**src/rtl/shift_pkg.sv**
```systemverilog
// Shared definitions for the multi-cycle right shifter.
// FSM encodings, default step size and shift-amount width.
package shift_pkg;

    localparam int XLEN_DEF = 64;
    localparam int STEP_DEF = 4;
    localparam int SHAMT_W  = $clog2(XLEN_DEF);

    typedef enum logic [1:0] {
        S_IDLE  = 2'd0,
        S_SHIFT = 2'd1,
        S_DONE  = 2'd2
    } state_t;

endpackage

```
**src/rtl/shift_right_step.sv**
```systemverilog
// One iteration of the right shifter.
// Shifts by s in [0,STEP] and fills vacated bits with fill.
module shift_right_step #(
    parameter int XLEN = 64,
    parameter int STEP = 4,
    parameter int SW   = $clog2(STEP + 1)
) (
    input  logic [XLEN-1:0] din,
    input  logic [SW-1:0]   s,
    input  logic            fill,
    output logic [XLEN-1:0] dout
);

    logic [XLEN-1:0] ones;
    logic [XLEN-1:0] mask;

    // Logical shift, then OR the fill bit into the vacated top bits
    always_comb begin
        ones = '1;
        mask = ~(ones >> s);
        dout = (din >> s) | (fill ? mask : '0);
    end

endmodule

```
**src/rtl/shift_right_seq.sv**
```systemverilog
// Multi-cycle SRL/SRA/SRLW/SRAW for the execute stage.
// Shifts up to STEP bits per cycle under start/busy/done.
module shift_right_seq
    import shift_pkg::*;
#(
    parameter int XLEN = XLEN_DEF,
    parameter int STEP = STEP_DEF
) (
    input  logic               clk,
    input  logic               reset,
    input  logic               start,
    input  logic               arith,
    input  logic               word,
    input  logic [XLEN-1:0]    data_in,
    input  logic [SHAMT_W-1:0] shamt,
    output logic               busy,
    output logic               done,
    output logic [XLEN-1:0]    result
);

    localparam int SW = $clog2(STEP + 1);
    localparam logic [SHAMT_W:0] STEP_N = (SHAMT_W + 1)'(STEP);

    state_t state_q, state_d;

    logic [XLEN-1:0]    opreg_q, opreg_d;
    logic [SHAMT_W-1:0] n_q, n_d;
    logic               fill_q, fill_d;
    logic               word_q, word_d;
    logic [XLEN-1:0]    res_d;

    logic [XLEN-1:0]    ld_op;
    logic [SHAMT_W-1:0] ld_n;
    logic               ld_fill;
    logic               accept;
    logic [SW-1:0]      step_s;
    logic [XLEN-1:0]    step_out;

    shift_right_step #(
        .XLEN (XLEN),
        .STEP (STEP),
        .SW   (SW)
    ) u_step (
        .din  (opreg_q),
        .s    (step_s),
        .fill (fill_q),
        .dout (step_out)
    );

    // State register
    always_ff @(posedge clk) begin
        if (!reset) state_q <= S_IDLE;
        else        state_q <= state_d;
    end

    // Next state, datapath next values and status outputs
    always_comb begin
        busy    = 1'b0;
        done    = 1'b0;
        state_d = state_q;
        opreg_d = opreg_q;
        n_d     = n_q;
        fill_d  = fill_q;
        word_d  = word_q;
        res_d   = result;

        if (word) begin
            ld_op = arith ? {{(XLEN-32){data_in[31]}}, data_in[31:0]}
                          : {{(XLEN-32){1'b0}}, data_in[31:0]};
            ld_n  = {1'b0, shamt[4:0]};
        end else begin
            ld_op = data_in;
            ld_n  = shamt;
        end
        ld_fill = arith & ld_op[XLEN-1];

        step_s = ({1'b0, n_q} > STEP_N) ? SW'(STEP) : SW'(n_q);
        accept = start && (state_q != S_SHIFT);

        unique case (state_q)
            S_IDLE:  busy = 1'b0;
            S_SHIFT: busy = 1'b1;
            S_DONE:  done = 1'b1;
            default: busy = 1'b0;
        endcase

        if (accept) begin
            opreg_d = ld_op;
            n_d     = ld_n;
            fill_d  = ld_fill;
            word_d  = word;
            state_d = (ld_n != '0) ? S_SHIFT : S_DONE;
        end else if (state_q == S_SHIFT) begin
            opreg_d = step_out;
            n_d     = n_q - SHAMT_W'(step_s);
            if (n_d == '0) state_d = S_DONE;
        end else if (state_q == S_DONE) begin
            state_d = S_IDLE;
        end else begin
            state_d = S_IDLE;
        end

        if (state_d == S_DONE) begin
            res_d = word_d ? {{(XLEN-32){opreg_d[31]}}, opreg_d[31:0]}
                           : opreg_d;
        end
    end

    // Operand, count, flags and result registers
    always_ff @(posedge clk) begin
        if (!reset) begin
            opreg_q <= '0;
            n_q     <= '0;
            fill_q  <= 1'b0;
            word_q  <= 1'b0;
            result  <= '0;
        end else begin
            opreg_q <= opreg_d;
            n_q     <= n_d;
            fill_q  <= fill_d;
            word_q  <= word_d;
            result  <= res_d;
        end
    end

endmodule
```
**config.mk**
```make
export PLATFORM = ihp-sg13g2
export DESIGN_NAME = shift_right_seq
export DESIGN_NICKNAME = d
export VERILOG_FILES = /design/src/rtl/shift_pkg.sv /design/src/rtl/shift_right_step.sv /design/src/rtl/shift_right_seq.sv
export SDC_FILE = /design/constraint.sdc
export NUM_CORES = 1
export LEC_CHECK = 0
export CAP_MARGIN = 20
export CORE_MARGIN = 20
export CORE_UTILIZATION = 35
export CTS_CLUSTER_DIAMETER = 80
export DETAILED_ROUTE_END_ITERATION = 12
export DONT_BUFFER_PORTS = 1
export PLACE_DENSITY_LB_ADDON = 0.15
export SLEW_MARGIN = 10
export SYNTH_ARGS = -nofsm -noshare
export SYNTH_HDL_FRONTEND = slang
export SYNTH_SLANG_ARGS = --single-unit
```
**constraint.sdc**
```tcl
create_clock -name clk -period 1.4 [get_ports clk]
set_input_delay 0.21 -clock clk [delete_from_list [all_inputs] [get_ports clk]]
set_output_delay 0.21 -clock clk [all_outputs]
set_load 0.05 [all_outputs]
```
**ihp-sg13g2_excerpts/config.mk**
```make
# Some lines of ihp-sg13g2/config.mk
# A value set with ?= is a default, which the design's own settings replace.
export DONT_USE_CELLS += \
sg13g2_lgcp_1 \
sg13g2_sighold \
sg13g2_slgcp_1 \
sg13g2_dfrbp_2
export MIN_ROUTING_LAYER    ?= Metal2
export MAX_ROUTING_LAYER    ?= Metal5
```
**ihp-sg13g2_excerpts/tech.lef**
```lef
# Some lines of ihp-sg13g2/lef/sg13g2_tech.lef
LAYER Metal2
  TYPE ROUTING ;
  DIRECTION VERTICAL ;
  PITCH 0.48 ;
  WIDTH 0.20 ;
END Metal2
LAYER Metal3
  TYPE ROUTING ;
  DIRECTION HORIZONTAL ;
  PITCH 0.42 ;
  WIDTH 0.20 ;
END Metal3
LAYER Metal4
  TYPE ROUTING ;
  DIRECTION VERTICAL ;
  PITCH 0.48 ;
  WIDTH 0.20 ;
END Metal4
LAYER Metal5
  TYPE ROUTING ;
  DIRECTION HORIZONTAL ;
  PITCH 0.42 ;
  WIDTH 0.20 ;
END Metal5
# Some lines of ihp-sg13g2/lef/sg13g2_stdcell.lef
SITE CoreSite
  CLASS CORE ;
  SIZE 0.48 BY 3.78 ;
END CoreSite
```
**ihp-sg13g2_excerpts/setRC.tcl**
```tcl
# Some lines of ihp-sg13g2/setRC.tcl
# Resistance in kohm and capacitance in pF, per um of wire. Final timing uses extracted values instead.
set_layer_rc -layer Metal2 -resistance 2.53519E-03 -capacitance 1.69121E-04
set_layer_rc -layer Metal3 -resistance 1.54329E-03 -capacitance 1.82832E-04
set_layer_rc -layer Metal4 -resistance 6.31424E-04 -capacitance 1.66454E-04
set_layer_rc -layer Metal5 -resistance 6.84051E-04 -capacitance 8.57431E-05
set_wire_rc -signal -resistance 2.07259E-03 -capacitance 1.73072E-04
set_wire_rc -clock -resistance 2.48603E-03 -capacitance 1.44812E-04
```
**ihp-sg13g2_excerpts/cells.lib**
```liberty
/* Excerpt of the cell library that the flow read, with its values unchanged. It holds, for a
   selection of cell families, the type with the most total area after synthesis of the first run.
   It also covers part of the worst setup path after synthesis of the first run. Some of that path's
   arcs have their delay table, with only the index points near the path's slews and loads. Where
   several tables fit an arc's edges, the slowest sets its delay; tables that set no delay on this
   path are left out. The other tables are samples, cut to their first index points. Everything else
   is left out. */
/* ihp-sg13g2/lib/sg13g2_stdcell_typ_1p20V_25C.lib */
library (sg13g2_stdcell_typ_1p20V_25C) {
  delay_model : table_lookup;
  capacitive_load_unit (1,pf);
  leakage_power_unit : "1pW";
  time_unit : "1ns";
  voltage_unit : "1V";
  input_threshold_pct_fall : 50;
  input_threshold_pct_rise : 50;
  nom_temperature : 25;
  nom_voltage : 1.2;
  output_threshold_pct_fall : 50;
  output_threshold_pct_rise : 50;
  slew_lower_threshold_pct_fall : 20;
  slew_lower_threshold_pct_rise : 20;
  slew_upper_threshold_pct_fall : 80;
  slew_upper_threshold_pct_rise : 80;
  operating_conditions (sg13g2_stdcell_typ_1p20V_25C) {
    process : 1;
    temperature : 25;
    voltage : 1.2;
  }
  power_lut_template (POWER_7x7ds1) {
    variable_1 : input_transition_time;
    variable_2 : total_output_net_capacitance;
  }
  lu_table_template (TIMING_DELAY_7x7ds1) {
    variable_1 : input_net_transition;
    variable_2 : total_output_net_capacitance;
  }
  power_lut_template (passive_POWER_7x1ds1) {
    variable_1 : input_transition_time;
  }
  cell (sg13g2_a21o_1) {
    area : 12.7008;
    pin (X) {
      direction : "output";
      function : "((A1*A2)+B1)";
      max_capacitance : 0.3;
      timing () {
        related_pin : "A1";
        timing_sense : positive_unate;
        timing_type : combinational;
        when : "!B1";
        cell_rise (TIMING_DELAY_7x7ds1) {
          index_1 ("0.0186, 0.0966");
          index_2 ("0.001, 0.0234");
          values ( \
            "0.0807687, 0.15146", \
            "0.116643, 0.187459" \
          );
        }
      }
    }
    pin (A1) {
      direction : "input";
      capacitance : 0.00271758;
    }
    pin (A2) {
      direction : "input";
      capacitance : 0.00280734;
    }
    pin (B1) {
      direction : "input";
      capacitance : 0.00263163;
    }
  }
  cell (sg13g2_buf_8) {
    area : 23.5872;
    pin (X) {
      direction : "output";
      function : "A";
      max_capacitance : 2.4;
      timing () {
        related_pin : "A";
        timing_sense : positive_unate;
        timing_type : combinational;
        cell_rise (TIMING_DELAY_7x7ds1) {
          index_1 ("0.0186, 0.0966, 0.174");
          index_2 ("0.001, 0.1872");
          values ( \
            "0.0558704, 0.128711", \
            "0.0936785, 0.167695", \
            "0.118276, 0.194256" \
          );
        }
      }
    }
    pin (A) {
      direction : "input";
      capacitance : 0.00856578;
    }
  }
  cell (sg13g2_dfrbpq_1) {
    area : 48.9888;
    cell_leakage_power : 510.516;
    pin (Q) {
      direction : "output";
      function : "IQ";
      max_capacitance : 0.3;
      timing () {
        related_pin : "CLK";
        timing_sense : non_unate;
        timing_type : rising_edge;
        cell_fall (TIMING_DELAY_7x7ds1) {
          index_1 ("0.0186, 0.0966, 0.174");
          index_2 ("0.001, 0.0234");
          values ( \
            "0.154285, 0.209118", \
            "0.191894, 0.246853", \
            "0.217177, 0.272107" \
          );
        }
      }
    }
    pin (CLK) {
      direction : "input";
      capacitance : 0.00276968;
      internal_power () {
        rise_power (passive_POWER_7x1ds1) {
          index_1 ("0.0186, 0.0966");
          values ( \
            "0.0110468, 0.0106605" \
          );
        }
      }
    }
    pin (D) {
      direction : "input";
      capacitance : 0.00141962;
    }
    pin (RESET_B) {
      direction : "input";
      capacitance : 0.00508666;
    }
    ff (IQ,IQN) {
      clear : "RESET_B'";
      clocked_on : "CLK";
      next_state : "D";
    }
  }
  cell (sg13g2_mux2_1) {
    area : 18.144;
    cell_leakage_power : 246.339;
    pin (X) {
      direction : "output";
      function : "(!S*A0)+(S*A1)";
      max_capacitance : 0.3;
    }
    pin (A0) {
      direction : "input";
      capacitance : 0.00278055;
    }
    pin (A1) {
      direction : "input";
      capacitance : 0.00288461;
    }
    pin (S) {
      direction : "input";
      capacitance : 0.00505031;
    }
  }
  cell (sg13g2_nand3_1) {
    area : 9.072;
    cell_leakage_power : 87.1848;
    pin (Y) {
      direction : "output";
      function : "!(A*B*C)";
      max_capacitance : 0.3;
    }
    pin (A) {
      direction : "input";
      capacitance : 0.00287977;
    }
    pin (B) {
      direction : "input";
      capacitance : 0.00300949;
    }
    pin (C) {
      direction : "input";
      capacitance : 0.00297917;
    }
  }
  cell (sg13g2_nor3_2) {
    area : 16.3296;
    pin (Y) {
      direction : "output";
      function : "!(A+B+C)";
      max_capacitance : 0.6;
      timing () {
        related_pin : "B";
        timing_sense : negative_unate;
        timing_type : combinational;
        cell_rise (TIMING_DELAY_7x7ds1) {
          index_1 ("0.0186, 0.0966");
          index_2 ("0.001, 0.0468");
          values ( \
            "0.0646975, 0.269395", \
            "0.0892436, 0.298488" \
          );
        }
      }
    }
    pin (A) {
      direction : "input";
      capacitance : 0.00575969;
    }
    pin (B) {
      direction : "input";
      capacitance : 0.0057518;
    }
    pin (C) {
      direction : "input";
      capacitance : 0.00557185;
    }
  }
  cell (sg13g2_o21ai_1) {
    area : 9.072;
    cell_leakage_power : 126.64;
    pin (Y) {
      direction : "output";
      function : "!((A1+A2)*B1)";
      max_capacitance : 0.3;
      internal_power () {
        related_pin : "B1";
        rise_power (POWER_7x7ds1) {
          index_1 ("0.0186, 0.0966, 0.174");
          index_2 ("0.001, 0.0234, 0.039");
          values ( \
            "0.00172614, 0.00224959, 0.00224182", \
            "0.00156982, 0.00200902, 0.00204874", \
            "0.00172095, 0.00186158, 0.00200056" \
          );
        }
      }
    }
    pin (A1) {
      direction : "input";
      capacitance : 0.00337155;
    }
    pin (A2) {
      direction : "input";
      capacitance : 0.0033406;
    }
    pin (B1) {
      direction : "input";
      capacitance : 0.00320963;
    }
  }
  cell (sg13g2_or3_1) {
    area : 12.7008;
    pin (X) {
      direction : "output";
      function : "(A+B+C)";
      max_capacitance : 0.3;
      timing () {
        related_pin : "A";
        timing_sense : positive_unate;
        timing_type : combinational;
        cell_fall (TIMING_DELAY_7x7ds1) {
          index_1 ("0.0186, 0.0966");
          index_2 ("0.001, 0.0234, 0.039");
          values ( \
            "0.132965, 0.207909, 0.245782", \
            "0.159973, 0.235072, 0.273302" \
          );
        }
      }
    }
    pin (A) {
      direction : "input";
      capacitance : 0.00259423;
    }
    pin (B) {
      direction : "input";
      capacitance : 0.00252763;
    }
    pin (C) {
      direction : "input";
      capacitance : 0.00240308;
    }
  }
}
```
# Use of the excerpt's cells after synthesis of the first run
# synth_cells_by_type
cell	count	area_um2
dfrbpq_1	138	6760.5
o21ai_1	145	1315.4
mux2_1	60	1088.6
nand3_1	113	1025.1
a21o_1	11	139.7
buf_8	3	70.8
nor3_2	2	32.7
or3_1	1	12.7
types not in the excerpt (20)	697	6081.5
all cells	1170	16527.0

# Slew, load and delay along the worst setup path after synthesis of the first run
# OpenSTA, ideal clock, no wires.
# synth_launch
kind	register -> register
launch_clock_arrival_ns	0.0000
# synth_arcs
cell	pins	edges	input_transition_ns	fanout	load_cap_pF	arc_delay_ns	t_out_ns
dfrbpq_1	CLK -> Q	rise -> fall	0.0000	1	0.0036	0.1515	0.1515
buf_4	A -> X	fall -> fall	0.0218	9	0.0258	0.0812	0.2327
or3_1	A -> X	fall -> fall	0.0345	1	0.0036	0.1470	0.3797
buf_4	A -> X	fall -> fall	0.0360	10	0.0323	0.0925	0.4723
nor3_2	B -> Y	fall -> rise	0.0396	8	0.0235	0.1725	0.6448
a22oi_1	B1 -> Y	rise -> fall	0.1828	1	0.0031	0.0936	0.7384
a22oi_1	A1 -> Y	fall -> rise	0.0660	1	0.0027	0.0811	0.8194
buf_2	A -> X	rise -> rise	0.0662	5	0.0146	0.0999	0.9193
a21o_1	A1 -> X	rise -> rise	0.0430	1	0.0039	0.1010	1.0203
buf_4	A -> X	rise -> rise	0.0321	3	0.0261	0.0987	1.1190
buf_8	A -> X	rise -> rise	0.0434	10	0.0346	0.0811	1.2001
o21ai_1	A1 -> Y	rise -> fall	0.0317	1	0.0014	0.0527	1.2528
# synth_capture
arrival_time_ns	1.2528
t_required_ns	1.2784
setup_slack_ns	0.0256

==> summary.md, run 1 <==
From synthesis to final layout, the design area changed by 29.67%. For the floorplan core area, the log shows 45930 um^2. The die covers 66210 um^2. The die width is 257.3 um, and the ratio of total power to cell area is 635.2 nW/um^2.

The logs give 0 for the total global routing overflow and 0 ns for the final sum of negative setup slack. Entering global routing, the biggest net connects 70 pins. The detail-routed via count per cell works out to 6.056.

Row generation in the floorplan step produced 56 rows. The wire length per cell was 29.99 um. The relative slew slack was 0.7372; the residual DRC count was 0. The final reports fail on max-fanout violations.

The first global-routing pass estimated 66.10 mm of wire. The kind of critical path is reg -> reg. The total detailed-routing wirelength came out at 45.23 mm. TritonCTS built the clock tree. The final period demand of the worst path was 1.397 ns. Once detail routing completed, the nets flagged for antenna violations numbered 0. For this floorplan the total number of well-tap instances is 0. The run gives 1 as the total number of yosys warnings.

The number of slew-limit violations in the final report is 0. The floorplan step set the die height to 257.3 um. The worst hold path belongs to the class in -> reg. The max-fanout violation count is 3. STA puts the critical path data required time at 1.65 ns. On the final layout, the worst clock skew is 0.008059 ns. For the detailed-placement wirelength estimate, the log shows 34.15 mm. Clock latency on the worst-skew pair, taken at its later pin, is 0.38 ns. In the synthesized netlist the dominant register cell turns out to be dfrbpq_1. The final cell area excluding filler cells is 21430 um^2.

In this run the cell area of the synthesized design comes to 16530 um^2. During placement, the flow inserted port buffers numbering 0. The run finished, with violations left. The hold violation count in the final report was 0. The flip-flop and latch count after synthesis came out at 138.

The run gives 5 as the deepest level of the CTS H-tree. The via count was 9132. Data on the critical path arrives at its endpoint at 1.65 ns. The maximum clock frequency was 715.8 MHz; the final cycle utilization of the critical path was 0.9979.

After the first detailed-routing iteration, the DRC count stood at 530. After detailed placement, the total cell area comes to 19040 um^2. Counting every sink on the clock net gives 138. Routability-driven placement finished with a final weighted congestion of 0.5178. The first detailed-routing pass ran for 4 iterations. The initial cell density of the core is 0.3599.

At the end of the flow, the number of nets in the layout was 1575. The tools report the endpoint kind of the worst setup timing path as a flip-flop. The average instance area after synthesis came out at 14.13 um^2. The peak supply drop is 13090 uV. The distinct cell type count after synthesis was 28; the global-route usage over all layers was 0.08772. During I/O placement, the number of pins put on the boundary was 141. After clock tree synthesis, the clock-pin slew on the worst setup and hold paths is 0.03 ns.

0 antenna diodes ended up in the layout. The cell count after synthesis is 1170. For the initial antenna violation count, the log shows 0.

The via count of the first global-routing pass was 9207. Setup repair after global routing could not meet its margin everywhere. The ratio of cells with drive above 1 in the final layout is 0.1512, and the actual slew at the worst max-slew pin is 0.6590 ns. The standby leakage power was 1658 nW; the maximum fanout count along the critical path was 6. Root buffer cell: buf_8. For the max-capacitance violation count, the log shows 0. Maximum clock path buffer count: 3.

The final setup violation count is 0. The proportion of synthesized chip area in sequential cells was 0.4091. The kind of launch point of the worst setup path is a flip-flop. The number of clock buffers added by TritonCTS is 49.
==> worst max-delay path, cell delays in order, from the launching register on <==
cell and delay [ns]:
dfrbpq_2 0.20, nor4_1 0.17, buf_2 0.15, buf_8 0.09, o21ai_1 0.06, a221oi_1 0.11
nand2_1 0.13, a221oi_1 0.18, buf_2 0.13, a21o_1 0.07
==> cell usage in the layout (no fill, tap or decap), types with 22 or more instances in the layout <==
cell type / count
nor4_1: 39
mux2_1: 60
dfrbpq_1: 132
nand2b_1: 60
nor3_1: 22
tiehi: 138
buf_2: 72
buf_4: 23
a21oi_1: 95
buf_1: 122
nand2_1: 89
o21ai_1: 145
nand3_1: 113
and2_1: 62
inv_1: 37
nand4_1: 27
nor2_1: 56
buf_8: 79
==> cell type report <==
cell class / instances / area [um^2]
fill: 2803 / 24490
multi-input combinational: 866 / 8649
tie: 138 / 1002
clock buffer: 49 / 1504
timing repair buffer: 278 / 3290
inverter: 29 / 161.5
clock inverter: 10 / 54.43
sequential: 138 / 6771
==> repair_timing <==
item | CTS | global route
setup endpoints to repair | 58 | 101
setup buffers | 4 | 17
pin swaps | 6 | 32
hold endpoints to repair | 55 | 27
hold buffers | 7 | 5
gates resized for setup | 27 | 71
==> per-layer routing <==
layer | vias up | routed length (um) | track usage
Metal5 | - | 10 | 0
Metal3 | 211 | 19870 | 0.1373
Metal2 | 4165 | 24240 | 0.2219
Metal1 | 4754 | - | -
Metal4 | 2 | 1106 | 0.0005934
==> per-stage QoR <==
| step | power (mW) | utilization | std cells | setup slack [ns] | hold WS (ns) |
|---|---|---|---|---|---|
| 2_1_floorplan | 7.642 | - | 1307 | 0.02559 | 0.3244 |
| 3_3_place_gp | 8.494 | 0.4143 | 1421 | -0.06525 | 0.3306 |
| 3_5_place_dp | 8.501 | 0.4145 | 1422 | -0.07074 | 0.3293 |
| 4_1_cts | 13.53 | 0.4543 | 1492 | -0.003950 | -0.07766 |
| 5_1_grt | 14.18 | 0.4667 | 1508 | -0.04527 | 0.02913 |
| 6_report | 13.61 | 0.4667 | 1508 | 0.002885 | 0.05527 |
==> kinds of logic after synthesis <==
| kind of cell | after synthesis | share of synthesized area |
|---|---|---|
| flip-flops | 138 | 0.4091 |
| buffers and inverters | 165 | 0.07740 |
| AND/OR/NAND/NOR | 517 | 0.2785 |
| AO/OA/AOI/OAI | 289 | 0.1687 |
| multiplexers | 60 | 0.06587 |
| other | 1 | 0.0004391 |
==> synth_stat cells (all sizes together) (3+ instances only) <==
master	n	area, um^2
nor2	58	420.9
dfrbpq	138	6760
and3	3	38.10
a22oi	10	108.5
mux2	60	1089
nor3	27	259.5
a21oi	103	934.4
nand3b	5	63.50
nor2b	6	54.43
buf	136	1121
o21ai	145	1315
nor4	46	500.8
nand2b	61	553.4
nand3	113	1025
and2	62	562.5
a21o	11	139.7
a221oi	20	290.3
nand2	92	667.7
nand4	27	293.9
inv	29	157.9
or2	15	136.1
==> sequential cells by signal, indices dropped and copies added (netlist names) <==
signal and count:
word_q 1, n_q 6, opreg_q 64, result 64
state_q 2, fill_q 1
==> report_power, final <==
part           total [mW]  switching, mW  internal [mW]
clock                4.93           1.52           3.41
sequential           6.33          0.511           5.82
combinational        2.35           1.24           1.11
==> worst paths after layout <==
check                 from         end  slack, ns  depth (start not counted)
setup / recovery    n_q[2]  result[59]      0.003                          9
hold / removal    shamt[5]      n_q[5]       0.06                          3
setup reg to reg    n_q[2]  result[59]      0.003                          9
hold reg to reg     n_q[1]      n_q[1]       0.37                          2
(Power assumes the default switching activity.)
==> run 2: changes to the inputs <==
MAX_ROUTING_LAYER = Metal4   (was default)
clock period = 1.7 ns   (was 1.4 ns; I/O delays follow)
==> summary.md, run 2 (synthesis gave the netlist of run 1 again) <==
The peak supply drop was 6927 uV (-47%). The type of the worst min-delay path was in -> reg. The stage delay of the slowest cell on the critical path came out at 0.27 ns (+0.07 ns). The maximum fanout count along the critical path is 8 (+2), and the number of cell rows is 56 (unchanged). The vertical extent of the die works out to 257.3 um (unchanged). The relative slew slack is 0.7853 (+0.04813).

The count of nets after finishing came out at 1483 (-5.8%). The logic depth of the worst register-to-register path came out at 8 (-1). The logs give 1.464 mm (+32%) for the wire length on Metal4 and 0 (unchanged) for the max-capacitance violation count.

TritonCTS built the clock tree. Beginning of the worst register-to-register path: n_q[4]. Kind of launch point of the worst setup path: a flip-flop. Among all stages on the critical path, the largest delay is contributed by or3_2. The well-tap cell count is 0 (unchanged).

The path with the worst hold slack has its endpoint at fill_q. The residual DRC count came out at 0 (unchanged). The floorplan core area was 45930 um^2 (unchanged); the total global routing overflow was 0 (unchanged).

The logs give 496 (-6.4%) for the detailed router's first-iteration violation count and 0 (unchanged) for the initial antenna violation count. The via count is 8857 (-3.0%), and the number of cells on the worst hold path is 2 (-1). The clock latency at the later pin of the worst-skew pair came out at 0.38 ns (about the same). For the maximum clock frequency, the log shows 618.0 MHz (-14%). The wire length per cell came out at 31.25 um (+4.2%). The actual slew at the worst max-slew pin is 0.5384 ns (-0.1207 ns). The cell type with the highest occurrence count on the critical path is a22oi_1.

In the final layout, the registers with the most flip-flops are opreg_q: 64 flops, result: 64 flops, n_q: 6 flops. The hold violation count in the final report is 13 (+13), and the die width is 257.3 um (unchanged). The worst hold-check slack is -0.01268 ns (-0.06795 ns), and the placed instance area is 17830 um^2 (-6.3%). The max-fanout violation count is 1 (-2), and the TritonCTS buffer count is 49 (unchanged). The overall die area was 66210 um^2 (unchanged); the detailed-routing iteration count for the pre-antenna-repair pass was 5 (+1). The global-route wire length before repair was 66.01 mm (-0.14%); the residual antenna-violating net count after detailed routing was 0 (unchanged). The run gives 19620 um^2 (-8.5%) as the final cell area excluding filler cells. The worst setup path is captured at a flip-flop. The detailed-placement wirelength estimate is 33.38 mm (-2.3%). The final sum of negative setup slack is 0 ns (unchanged), and the clock-pin slew on the worst setup and hold paths is 0.03 ns (about the same). The final reports fail on negative hold slack, max-fanout violations.

The number of fill cells in the layout was 2911 (+3.9%); the final setup skew was 0.008544 ns (+0.0004849 ns). In the layout the commonest cells are o21ai_1 (145), dfrbpq_1 (138), tiehi (138). The logs give 0.08 ns (+0.08 ns) for the internal reg-to-reg setup slack and 0 (unchanged) for the number of slew-limit violations in the final report. The run gives 5 (unchanged) as the deepest level of the CTS H-tree.

Maximum clock path buffer count: 3 (unchanged). The final weighted congestion of routability-driven global placement was 0.6516 (+26%); the initial cell density of the core was 0.3599 (unchanged). The ratio of total power to cell area came out at 553.9 nW/um^2 (-13%). Final period demand of the worst path: 1.618 ns (+0.2209 ns). Setup repair after global routing left no endpoint under its margin. The worst setup slack after placement came out at 0.008073 ns (+0.07881 ns).

CTS placed an instance of buf_8 at the clock tree root. The via count of the first global-routing pass came out at 9100 (-1.2%). The run gives 141 (unchanged) as the count of pins on the block boundary. The tools report the global-route usage over all layers as 0.1214 (+0.03367). The detail-routed via count per cell was 6.255 (+3.3%).

The final setup violation count came out at 0 (unchanged). The endpoint of the worst register-to-register path was result[54]. The signal on the critical path passes through or3_2, nor3_2, a22oi_1, a22oi_1, a21o_1, buf_4, buf_2, o21ai_1. The ratio of cells with drive above 1 in the final layout came out at 0.07415 (-0.07704). The run finished, with violations left. By startpoint and endpoint, the worst setup path is classified as reg -> reg.

Total number of clock tree sinks: 138 (unchanged). The library cell used most frequently in the layout, excluding fill and tap cells, is o21ai_1. The total of buffers placed on input and output ports was 0 (unchanged). The logs give 70 (unchanged) for the maximum number of pins on one net before global-route repair and 19.63 mm (-1.2%) for the routed length on Metal3.

The area added between synthesis and finish is 18.68%. The run gives 0.08194 ns (+0.07906 ns) as the least setup slack across all paths after layout. The Metal2 wire length was 23.15 mm (-4.5%); the final cycle utilization of the critical path was 0.9518 (-0.04614). The total detailed-routing wirelength is 44.25 mm (-2.2%), and the count of antenna diodes in the layout is 0 (unchanged). For the data required time of the critical path, the log shows 1.95 ns (+0.30 ns). The standby leakage power came out at 1726 nW (+4.1%).

The critical path data arrival time came out at 1.87 ns (+0.22 ns). The worst hold path begins at reset.
-- run 2: what timing repair did --
item	4_1_cts	5_1_grt
resized for setup	2	6
setup buffers	0	2
setup endpoints to repair	1	24
hold buffers	8	2
pin swaps	0	2
endpoints found under the hold margin	18	4
-- run 2: layer usage --
metal,up-vias,GRT usage,part of all wire
Metal5,-,-,0
Metal4,0,0.001714,0.033
Metal3,257,0.1402,0.44
Metal2,4032,0.2172,0.52
Metal1,4568,-,-
-- run 2: layout make-up --
class	instances	area, um^2	share of cell area
inverter	29	157.9	0.008047
clock buffer	49	1504	0.07668
sequential	138	6760	0.3446
multi-input combinational	866	8497	0.4332
clock inverter	10	54.43	0.002775
timing repair buffer	186	1640	0.08362
tie	138	1002	0.05106
-- run 2: worst max-delay path by stage --
stage,startpoint,to,cells after the start
final,n_q[4],result[54],8
after global routing,n_q[5],result[58],8
after CTS,state_q[1],busy,6
after detailed placement,shamt[2],result[58],9
after global placement,shamt[2],result[18],8
after floorplan,n_q[2],result[32],11
-- run 2: stage by stage --
stage                     utilization  power (mW)  instances  hold WS (ns)
final                          0.4271       10.87       1416      -0.01268
after global routing           0.4271       11.31       1416      0.001905
after CTS                      0.4252       10.90       1410      0.002736
after detailed placement       0.3883       6.777       1343        0.3745
after global placement         0.3883       6.777       1343        0.3782
after floorplan                     -       6.293       1307        0.3444
-- run 2: power by group --
group | switching [mW] | internal, mW
registers | 0.422 | 4.79
clock network | 1.28 | 2.81
logic | 0.929 | 0.638
total | 2.63 | 8.24
-- run 2: worst max-delay path, delay by kind of cell (launching register included) --
family / cells / cell delay [ns]
AO/OA/AOI/OAI: 4 / 0.54
buffers and inverters: 2 / 0.25
flip-flops: 1 / 0.25
AND/OR/NAND/NOR: 2 / 0.46
==> run 3: changes to the inputs <==
PLACE_DENSITY_LB_ADDON = default   (was 0.15)
RECOVER_POWER = 100   (was default)
==> summary.md, run 3 (synthesis gave the netlist of run 1 again) <==
In this run the most critical hold path is launched from reset. The net switching share of the total power was 0.2373 (-0.004458). The count of pins on the block boundary is 141 (unchanged), and the final weighted congestion of routability-driven global placement is 0.6601 (+1.3%). The critical path data arrival time is 1.87 ns (about the same).

Vertical extent of the die: 257.3 um (unchanged). For the via count, the log shows 8835 (-0.25%). STA classifies the critical path endpoint as a flip-flop. The logs give -0.006049 ns (+0.006635 ns) for the worst hold-check slack and 49 (unchanged) for the TritonCTS buffer count. STA classifies the critical path startpoint as a flip-flop. The count of nets after finishing came out at 1451 (-2.2%). The tools report the Metal3 usage as 0.1329 (-0.007246). The tools report the beginning of the worst register-to-register path as n_q[4].

The run gives 0.139 (-0.005) as the power share of the combinational group. Number of slew-limit violations in the final report: 0 (unchanged). The checks that failed: negative hold slack, max-fanout violations.

The run gives 2.550 mW (-2.9%) as the total net switching power. Maximum clock path buffer count: 3 (unchanged). The flow ran to the end, but the final reports show violations. The well-tap cell count is 0 (unchanged). The global routing stage identified its most utilized layer as Metal2. The number of cell rows is 56 (unchanged), and the relative slew slack is 0.8113 (+0.02601). The number of cells on the worst hold path is 2 (unchanged). Counting stages on the worst path, the most repeated cell is buf_1. The tools report the final setup skew as 0.01270 ns (+0.004161 ns). The wire length per cell was 30.26 um (-3.1%); the ratio of total power to cell area was 557.2 nW/um^2 (+0.59%). The residual antenna-violating net count after detailed routing is 0 (unchanged), and the peak supply drop is 5425 uV (-22%).

Global-route usage over all layers: 0.1144 (-0.006968). On the critical path, the stage with the largest delay is an instance of or3_2. Walking the worst path, the cells encountered are or3_2, nor3_1, buf_1, buf_1, a221oi_1, a21oi_1, and2_1, o21ai_1. The ratio of cells with drive above 1 in the final layout was 0.06358 (-0.01057). The Metal4 track demand over resource in global routing is 0.0006593 (-0.001055).

For the total number of clock tree sinks, the log shows 138 (unchanged). The largest registers in the layout are opreg_q: 64 flops, result: 64 flops, n_q: 6 flops. The global routing usage on Metal2 is 0.2046 (-0.01253), and the detailed router's first-iteration violation count is 613 (+24%). The floorplan core area was 45930 um^2 (unchanged); the detailed-placement wirelength estimate was 32.25 mm (-3.4%). The worst setup slack after placement is 0.08984 ns (+0.08177 ns). TritonCTS built the clock tree. The tools report the data required time of the critical path as 1.94 ns (about the same). The tools report the endpoint of the worst register-to-register path as result[36].

The critical path buffer and inverter count works out to 2 (unchanged). The residual DRC count came out at 0 (unchanged). The via count of the first global-routing pass came out at 8727 (-4.1%).

Top cell family by delay on the critical path: simple AND/OR/NAND/NOR gates. Stage delay of the slowest cell on the critical path: 0.26 ns (about the same). The count of antenna diodes in the layout is 0 (unchanged). The run gives 5 (unchanged) as the deepest level of the CTS H-tree. The final cycle utilization of the critical path came out at 0.9540 (+0.002236). The standby leakage power is 1750 nW (+1.4%), and the final sum of negative setup slack is 0 ns (unchanged). The tools report the overall die area as 66210 um^2 (unchanged). The sequential fraction of design power was 0.486 (+0.006); the area added between synthesis and finish was 16.71%. Total chip power: 10.75 mW (-1.1%). The tree is rooted in a buf_8.

Global-route wire length before repair: 62.93 mm (-4.7%). Actual slew at the worst max-slew pin: 0.4732 ns (-0.06522 ns). The hold violation count in the final report was 2 (-11); the max-capacitance violation count was 0 (unchanged).

The clock-pin slew on the worst setup and hold paths is 0.03 ns (about the same), and the initial antenna violation count is 0 (unchanged). The final period demand of the worst path was 1.622 ns (+0.003802 ns); the total detailed-routing wirelength was 41.89 mm (-5.3%). The worst hold path belongs to the class in -> reg. Logic depth of the worst register-to-register path: 8 (unchanged). The library cells used most frequently in the layout, excluding fill and tap cells, are o21ai_1 (145), dfrbpq_1 (138), tiehi (138). Initial cell density of the core: 0.3599 (unchanged). The maximum number of pins on one net before global-route repair is 70 (unchanged), and the total global routing overflow is 0 (unchanged). Total of buffers placed on input and output ports: 0 (unchanged). The kind of critical path was reg -> reg. The detail-routed via count per cell was 6.384 (+2.1%); the die width was 257.3 um (unchanged).

The max-fanout violation count is 1 (unchanged). The final setup violation count is 0 (unchanged), and the detailed-routing iteration count for the pre-antenna-repair pass is 4 (-1). Leaving out fill and tap cells, the most frequent cell in the layout is o21ai_1.

The maximum fanout count along the critical path works out to 8 (unchanged). The tools report the endpoint of the worst hold path as result[17]. Setup repair after global routing left no endpoint under its margin. The internal reg-to-reg setup slack is 0.08 ns (about the same), and the maximum clock frequency is 616.6 MHz (-0.23%).

Clock latency at the later pin of the worst-skew pair: 0.38 ns (about the same). The critical path starts at n_q[4]. Cell internal power dissipation: 8.196 mW (-0.51%). Share of total power in the clock network: 0.375 (about the same). The run gives 0.07814 ns (-0.003802 ns) as the least setup slack across all paths after layout.
==> run 3: cell type report <==
class	count	area, um^2
fill	2891	26640
multi-input combinational	866	8497
sequential	138	6760
clock buffer	49	1504
timing repair buffer	154	1312
tie	138	1002
inverter	29	159.7
clock inverter	10	54.43
==> run 3: worst max-delay path by stage <==
stage | end | slack (ns) | cells past startpoint
2_1_floorplan | result[32] | 0.33 | 11
3_3_place_gp | opreg_q[27] | 0.08 | 7
3_5_place_dp | opreg_q[27] | 0.09 | 7
4_1_cts | busy | 0.05 | 5
5_1_grt | result[49] | 0.004 | 8
6_report | result[36] | 0.08 | 8
==> run 3: power groups by stage <==
stage / sequential (mW) / combinational (mW) / clock (mW)
global route: 5.26 / 1.67 / 4.25
floorplan: 5.12 / 1.18 / 0
detailed placement: 5.26 / 1.44 / 0
CTS: 5.23 / 1.47 / 4.07
finish: 5.22 / 1.50 / 4.03
global placement: 5.26 / 1.43 / 0
==> run 3: worst reg2reg max path, stage by stage (launching register included) <==
cell	delay, ns
dfrbpq_1	0.25
or3_2	0.26
nor3_1	0.16
buf_1	0.16
buf_1	0.18
a221oi_1	0.10
a21oi_1	0.18
and2_1	0.14
o21ai_1	0.06
==> run 3: stage by stage <==
| step | instances | utilization | area [um^2] |
|---|---|---|---|
| global route | 1384 | 0.4200 | 19290 |
| detailed placement | 1315 | 0.3829 | 17580 |
| finish | 1384 | 0.4200 | 19290 |
| global placement | 1315 | 0.3829 | 17580 |
| floorplan | 1307 | - | 17520 |
| CTS | 1379 | 0.4188 | 19230 |
==> run 3: routing by layer <==
layer / part of all wire / wire (um) / vias up
Metal4: 0.041 / 1727 / 0
Metal3: 0.45 / 18870 / 346
Metal2: 0.51 / 21290 / 3993
Metal5: 0 / 0 / -
Metal1: - / - / 4496
==> run 3: what timing repair did <==
action | CTS | global route
setup buffers | 0 | 2
endpoints found under the hold margin | 14 | 3
pin swaps | 0 | 1
hold buffers | 5 | 1
gates resized for setup | 4 | 6
setup endpoints to repair | 1 | 16
